File: config.mk
export PLATFORM = asap7
export DESIGN_NAME = pgm_frame_sequencer
export DESIGN_NICKNAME = d
export VERILOG_FILES = /design/src/rtl/pgm_frame_sequencer.sv
export SDC_FILE = /design/constraint.sdc
export NUM_CORES = 1
export LEC_CHECK = 0
export BUFFER_PORTS_ARGS = -buffer_cell BUFx2_ASAP7_75t_R
export CORE_ASPECT_RATIO = 1.1
export CORE_MARGIN = 1
export CORE_UTILIZATION = 40
export CORNER = TC
export CTS_BUF_LIST = BUFx2_ASAP7_75t_R
export DETAILED_ROUTE_END_ITERATION = 6
export PLACE_DENSITY = 0.59
export SLEW_MARGIN = 25
export SYNTH_ARGS = -nofsm -noshare
export SYNTH_HDL_FRONTEND = slang
export SYNTH_SLANG_ARGS = --single-unit
export TNS_END_PERCENT = 10
File: constraint.sdc
# times in ps, capacitances in fF
create_clock -name clock -period 880 [get_ports clock]
set_input_delay 176 -clock clock [delete_from_list [all_inputs] [get_ports clock]]
set_output_delay 176 -clock clock [all_outputs]
set_load 10 [all_outputs]
File: src/rtl/pgm_frame_sequencer.sv
// Frame sequencer: parses a PGM header (magic, width, height, maxval) and then streams
// width*height clamped pixels to the filter engine. Optional macro ROW_MARK_EN adds px_eol.
module pgm_frame_sequencer #(
  parameter logic [31:0] MAGIC   = 32'h0000_5032,
  parameter int          MAX_DIM = 4095
) (
  input  logic        clock,
  input  logic        reset,
  input  logic        start,
  input  logic [1:0]  filter_type_in,
  input  logic        in_valid,
  output logic        in_ready,
  input  logic [31:0] in_data,
  output logic        px_valid,
  input  logic        px_ready,
  output logic [7:0]  px_data,
  output logic [1:0]  px_filter_type,
  output logic [11:0] frame_width,
  output logic [11:0] frame_height,
  output logic        busy,
  output logic        done,
  output logic        error,
  output logic        sat_flag
`ifdef ROW_MARK_EN
  , output logic      px_eol
`endif
);

  typedef enum logic [3:0] {
    IDLE      = 4'd0,
    HDR_MAGIC = 4'd1,
    HDR_W     = 4'd2,
    HDR_H     = 4'd3,
    HDR_MAX   = 4'd4,
    STREAM    = 4'd5,
    DRAIN     = 4'd6,
    DONE      = 4'd7,
    ERROR     = 4'd8
  } state_t;

  localparam logic [31:0] MAX_DIM_W = 32'(MAX_DIM);

  state_t      state_r;
  logic [7:0]  maxval_r;
  logic [23:0] total_r;
  logic [23:0] count_r;
  logic        accept_s;
  logic        hdr_ok_s;
  logic        last_s;
  logic        over_s;
`ifdef ROW_MARK_EN
  logic [11:0] col_r;
  logic        eol_s;
`endif

  function automatic logic in_range(input logic [31:0] v, input logic [31:0] hi);
    in_range = (v >= 32'd1) && (v <= hi);
  endfunction

  // Upstream handshake: headers always accepted, pixels only when the output slot frees up
  always_comb begin
    in_ready = 1'b0;
    case (state_r)
      HDR_MAGIC, HDR_W, HDR_H, HDR_MAX: in_ready = 1'b1;
      STREAM:                           in_ready = !px_valid || px_ready;
      default:                          in_ready = 1'b0;
    endcase
  end

  // Header word validation for the current header state
  always_comb begin
    hdr_ok_s = 1'b0;
    case (state_r)
      HDR_MAGIC:    hdr_ok_s = (in_data == MAGIC);
      HDR_W, HDR_H: hdr_ok_s = in_range(in_data, MAX_DIM_W);
      HDR_MAX:      hdr_ok_s = in_range(in_data, 32'd255);
      default:      hdr_ok_s = 1'b0;
    endcase
  end

  assign accept_s = in_valid && in_ready;
  assign last_s   = (count_r == (total_r - 24'd1));
  assign over_s   = (in_data > {24'd0, maxval_r});
`ifdef ROW_MARK_EN
  assign eol_s    = (col_r == (frame_width - 12'd1));
`endif

  // Main sequencer FSM with registered status and pixel outputs
  always_ff @(posedge clock) begin
    if (reset) begin
      state_r        <= IDLE;
      maxval_r       <= 8'd0;
      total_r        <= 24'd0;
      count_r        <= 24'd0;
      px_valid       <= 1'b0;
      px_data        <= 8'd0;
      px_filter_type <= 2'd0;
      frame_width    <= 12'd0;
      frame_height   <= 12'd0;
      busy           <= 1'b0;
      done           <= 1'b0;
      error          <= 1'b0;
      sat_flag       <= 1'b0;
`ifdef ROW_MARK_EN
      col_r          <= 12'd0;
      px_eol         <= 1'b0;
`endif
    end else begin
      done <= 1'b0;
      case (state_r)
        IDLE, ERROR: begin
          if (start) begin
            state_r        <= HDR_MAGIC;
            px_filter_type <= filter_type_in;
            error          <= 1'b0;
            sat_flag       <= 1'b0;
            count_r        <= 24'd0;
            frame_width    <= 12'd0;
            frame_height   <= 12'd0;
            busy           <= 1'b1;
`ifdef ROW_MARK_EN
            col_r          <= 12'd0;
            px_eol         <= 1'b0;
`endif
          end
        end
        HDR_MAGIC, HDR_W, HDR_H, HDR_MAX: begin
          if (accept_s) begin
            if (!hdr_ok_s) begin
              state_r <= ERROR;
              error   <= 1'b1;
              busy    <= 1'b0;
            end else begin
              case (state_r)
                HDR_MAGIC: state_r <= HDR_W;
                HDR_W: begin
                  frame_width <= in_data[11:0];
                  state_r     <= HDR_H;
                end
                HDR_H: begin
                  frame_height <= in_data[11:0];
                  state_r      <= HDR_MAX;
                end
                default: begin
                  maxval_r <= in_data[7:0];
                  total_r  <= {12'd0, frame_width} * {12'd0, frame_height};
                  state_r  <= STREAM;
                end
              endcase
            end
          end
        end
        STREAM: begin
          if (accept_s) begin
            px_valid <= 1'b1;
            px_data  <= over_s ? maxval_r : in_data[7:0];
            count_r  <= count_r + 24'd1;
            if (over_s) sat_flag <= 1'b1;
            if (last_s) state_r <= DRAIN;
`ifdef ROW_MARK_EN
            px_eol <= eol_s;
            col_r  <= eol_s ? 12'd0 : col_r + 12'd1;
`endif
          end else if (px_ready) begin
            px_valid <= 1'b0;
          end
        end
        DRAIN: begin
          if (px_ready) begin
            px_valid <= 1'b0;
            done     <= 1'b1;
            state_r  <= DONE;
          end
        end
        DONE: begin
          busy    <= 1'b0;
          state_r <= IDLE;
        end
        default: begin
          state_r  <= ERROR;
          error    <= 1'b1;
          busy     <= 1'b0;
          px_valid <= 1'b0;
        end
      endcase
    end
  end

endmodule

Yosys cells after proc, flatten, opt, wreduce, memory -nomap -nowiden
Index checks and enable logic that the tools add are counted.
Widths: inputs -> output; s select.
{ "word_totals": {"memories": 0, "latchBits": 0, "in_bits": 39, "elab_cells": 108, "rom_bits": 0, "mem_bits_rw": 0, "register_bits": 99, "output_inout_bits": 40} }
{ "classes": {"eq_ne": 20, "multipliers": 1, "n_mux": 38, "add_sub_neg": 2, "n_bitwise": 4, "n_reduce_logical": 26, "n_lt_le_gt_ge": 4, "shifts": 0, "div_mod_pow": 0} }
{ "op_table": {"columns": ["op", "count"], "rows": [
  ["$mux 12", 7],
  ["$mux 24", 2],
  ["$pmux 12 s2", 2],
  ["$pmux 24 s2", 1],
  ["$eq 32x15->1 const B", 1],
  ["$ge 32x1->1 const B", 1],
  ["$gt 32x8->1", 1],
  ["$le 32x12->1 const B", 1],
  ["$le 32x8->1 const B", 1],
  ["$add 24x1->24 const B", 1],
  ["$eq 24x24->1", 1],
  ["$mul 12x12->24", 1],
  ["$mux 4", 6],
  ["$sub 24x1->24 const B", 1],
  ["$ne 2x2->1 const B", 10],
  ["$pmux 4 s5", 1],
  ["$eq 4x3->1 const B", 4],
  ["$reduce_and 4->1", 4],
  ["$reduce_and 5->1", 3],
  ["$pmux 1 s3", 4],
  ["$mux 1", 11],
  ["$pmux 3 s3", 1],
  ["$eq 4x2->1 const B", 2],
  ["$mux 8", 1],
  ["15 further kinds", 27]
]} }

Depth between registers and ports, before layout
{ "depth": {"ltp_word": 6, "ltp_mapped": 20, "ltp_nobuf": 18} }

Worst setup path before layout
No wires, ideal clock.
{ "synth_path": {"kind": "flip-flop to flip-flop", "startpoint": "register frame_height[3]", "endpoint": "register total_r[19]", "stages_incl_launch_ff": 20, "setup_ps": 20.9, "n_path_buf": 2, "required_ps": 859.1, "arrival_time_ps": 705.5, "period_less_slack_ps": 726.4, "slack_ps": 153.6, "cell_sequence": "DFFHQNx1 -> BUFx2 -> BUFx2 -> NOR2x1 -> FAx1 -> INVx1 -> FAx1 -> INVx1 -> FAx1 -> INVx1 -> FAx1 -> INVx1 -> FAx1 -> XOR2x2 -> NAND2x1 -> OR3x1 -> AO22x1 -> NAND3x1 -> OA21x2 -> AND5x1"} }
{ "synth_via": {"elab_chain_len": 1} }
{ "synth_lines": {"columns": ["element", "line", "rtl"], "rows": [
  ["start: declaration", "19", "output logic [11:0] frame_height,"],
  ["start signal: assignment", "141", "frame_height <= in_data[11:0];"],
  ["$mul 12x12->24", "146", "total_r <= {12'd0, frame_width} * {12'd0, frame_height};"],
  ["end signal: assignment", "146", null],
  ["end: declaration", "45", "logic [23:0] total_r;"]
]} }
No other way between the ends.
A chain may end at the register's enable or synchronous reset.

Final worst setup path
{ "layout_path": {"startpoint": "register frame_width[1]", "endpoint": "register total_r[19]"} }
{ "layout_via": {"elab_chain_len": 1} }
{ "layout_lines": {"columns": ["element", "line", "rtl"], "rows": [
  ["start: declaration", "18", "output logic [11:0] frame_width,"],
  ["start signal: assignment", "137", "frame_width <= in_data[11:0];"],
  ["$mul 12x12->24", "146", null]
]} }
No other way between the ends.

==> metrics.csv <==
stage,metric,value,unit
outcome,status,"complete, no violations",
pwr,Sequential Power Share,0.433,
yosys,async set-or-reset flop fraction in the synthesized netlist,0,
clock_tree,# clock sinks,99,
yosys,count of cell types in the netlist,37,
clock_tree,number of buffers created by CTS,9,
critical_path,worst-path cell chain,BUFx3 -> INVx1 -> OA211x2 -> NOR2x1 -> XOR2x2 -> FAx1 -> INVx1 -> FAx1 -> INVx1 -> FAx1 -> XOR2x2 -> AND3x1 -> OAI21x1 -> AO22x1 -> NAND3x1 -> OA21x2 -> AND5x1,
critical_path,CP peak stage delay,126,ps
placed_design,"worst slack, placed",81.6,ps
critical_path,R2R Path Start,frame_width[1],
critical_path,Worst Path Max Fanout,12,
sta,Setup Viol. Count Final,0,
critical_path,type of destination of the critical path,flip-flop,
pwr,PwrDens,2330,nW/um^2
placed_design,I/O Buffers,78,
pwr,leakage power,172,nW
drt,drt first-iter violations,228,
clock_tree,setup bufs post-CTS,0,
sta,FMAX,1.24,GHz
critical_path,Crit Path Category,reg2reg,
critical_path,Worst Reg-to-Reg Cells,17,
grt,via count of the first global-routing pass,10500,
sta,Final Critical Period,806,ps
sta,worst clock skew,8.64,ps
floorplanning,core area,394,sq um
sta,hold_ws,67.6,ps
sta,final hold violations,0,
placed_design,hpwl dp,2.82,mm
critical_path,top cell family by delay on the critical path,adder cells,
drt,drt first pass iters,4,
yosys,Synth Instances,1382,
critical_path,Setup crit start kind,flip-flop,
clock_tree,cts hold-fix bufs,0,
run,Max Cap Violations,0,
sta,RSZ-0062 raised after global routing,no,
yosys,ys flop type,DFFHQNx1,
clock_tree,clock insertion delay at the later pin of the skew report,77,ps
grt,first-pass GRT wire length,5.47,mm
yosys,post-synthesis cell area,159,sq um
yosys,syn_area_per_cell,0.115,sq um
critical_path,Buf/Inv on CP,4,
critical_path,Worst Path Arrival,867,ps
critical_path,reg2reg setup slack,74,ps
critical_path,CP startpoint,frame_width[1],
floorplanning,die height,22.9,um
drt,Via density,7.22,
drt,via count,11400,
pwr,Gate power share,0.386,
yosys,YS warnings,1,
drt,post-DR wirelength/cell,2.21,um
grt,largest net degree at the start of global routing,63,
sta,Rel. slew slack,0.296,
finish,fraction of layout cells with a size suffix above 1,0.344,
clock_tree,Clock Path Buffers,2,
pwr,Int Pwr,0.000211,W
finish,"commonest non-fill, non-tap cell in the layout",INVx1,
placed_design,GP Congestion,0.556,
grt,grt ovf,0,
critical_path,Stages on worst setup path,17,
finish,Layout Nets,1548,
pwr,clock share of power,0.181,
sta,max-slew violation count,0,
yosys,Synth Net Count,1513,
critical_path,WP data required,941,ps
pwr,Sw Pwr,0.000177,W
critical_path,RR Endpoint,total_r[19],
clock_tree,cts repair resizes,0,
pwr,peak supply drop,0.00120,V
clock_tree,H-tree levels,3,
drt,Post-Route WL,3.48,mm
critical_path,crit path capture,total_r[19],
clock_tree,CTS root buf,BUFx2,
yosys,#FFs+latches synth,99,
drt,DRT antenna net count,0,
floorplanning,Die Width,21.0,um
finish,ANT cells,0,
floorplanning,die area,480,sq um
floorplanning,# IOs,79,
floorplanning,Rows,77,
clock_tree,clock slew at reported path FFs,60,ps
finish,synth-to-layout area growth,5.34,%
sta,worst setup margin,73.7,ps
critical_path,CP max stage cell,FAx1,
pwr,switching share of total power,0.456,
sta,Worst Tran Pin Value,225,ps
floorplanning,Starting Density,0.402,
clock_tree,CTS tree,built,
yosys,post-synthesis sequential area ratio,0.182,
hold_path,Tightest Hold Check Type,reg2reg,
grt,GRT Overall Usage,0.0882,
sta,Final Cycle Share,0.916,
sta,Setup TNS Final,0,ps
finish,most frequent cells in the layout,"INVx1 (220), NOR2x1 (184), DFFHQNx1 (99)",
drt,DRC viols,0,
## synthesized netlist by cell type, types with 11 or more instances
library cell,instances,area (sq um)
AND4x1,18,1.84
BUFx2,81,5.90
AND5x1,13,1.52
OA211x2,58,6.77
MAJx2,24,3.15
DFFHQNx1,99,28.9
OR5x1,11,1.28
AND3x1,52,4.55
AND2x2,63,5.51
FAx1,92,18.8
OR2x2,47,4.11
AOI21x1,12,1.40
OA21x2,51,5.21
XNOR2x2,68,10.9
INVx1,221,9.67
NOR2x1,184,16.1
AO21x1,50,4.37
XOR2x2,35,5.61
OR3x1,45,3.94
NAND2x1,69,6.04
OR4x1,18,1.84
OAI21x1,17,1.98
## power by group through the flow
stage | Sequential [W] | Clock, W | Combinational, W
after global placement | 0.000174 | 0 | 0.000151
after CTS | 0.000168 | 0.0000723 | 0.000151
final | 0.000168 | 0.0000703 | 0.000150
after detailed placement | 0.000174 | 0 | 0.000150
after global routing | 0.000169 | 0.0000762 | 0.000156
after floorplan | 0.000157 | 0 | 0.000145
## metrics by stage
stage / utilization / cell area (sq um) / total power [W] / instances
floorplan: - / 159 / 0.000302 / 1382
global placement: 0.419 / 165 / 0.000325 / 1560
detailed placement: 0.419 / 165 / 0.000325 / 1560
CTS: 0.424 / 167 / 0.000391 / 1576
global route: 0.424 / 167 / 0.000402 / 1576
finish: 0.424 / 167 / 0.000388 / 1576
## cells by family after synthesis
group / after synthesis / share of synthesized area
xor gates and xnor gates: 103 / 0.104
and+or+nand+nor: 527 / 0.302
buffers and inverters: 304 / 0.100
DFF: 99 / 0.182
adders and majority gates: 116 / 0.138
AOI/OAI and AO/OA: 233 / 0.174
## area by class of cell
cell class | instances | area (sq um)
well taps | 154 | 4.49
flip-flops and latches | 99 | 28.9
clock buffers | 10 | 0.729
clock inverters | 6 | 1.09
fillers | 2092 | 227
multi-input cells | 979 | 114
inverters | 221 | 9.68
repair buffers | 107 | 8.34
## state kept, by name, indices dropped and copies added, names as in the netlist
signal,flops
sat_flag,1
busy,1
frame_height,12
frame_width,12
error,1
px_filter_type,2
count_r,24
state_r,4
px_valid,1
done,1
px_data,8
maxval_r,8
total_r,24
## worst min path at each step
stage	from	to	slack, ps	depth (start not counted)
2_1_floorplan	total_r[23]	total_r[23]	69	2
3_3_place_gp	error	error	69	2
3_5_place_dp	error	error	70	2
4_1_cts	count_r[19]	count_r[20]	68	2
5_1_grt	error	error	71	2
6_report	error	error	68	2
## worst reg2reg max path, stage by stage, from the launching register on
cell	delay, ps
DFFHQNx1	114
BUFx3	50
INVx1	26
OA211x2	46
NOR2x1	17
XOR2x2	32
FAx1	41
INVx1	20
FAx1	42
INVx1	21
FAx1	126
XOR2x2	60
AND3x1	31
OAI21x1	20
AO22x1	45
NAND3x1	32
OA21x2	29
AND5x1	39
## per-layer routing
| metal | routed length [um] | up-vias | GRT usage |
|---|---|---|---|
| M1 | - | 4354 | - |
| M2 | 1380 | 6462 | 0.209 |
| M3 | 1790 | 497 | 0.184 |
| M4 | 241 | 69 | 0.0208 |
| M5 | 69 | 0 | 0.0147 |
| M6 | 0 | 0 | 0 |
| M7 | 0 | - | 0 |
Note: power is estimated with default switching activity, not from simulation.
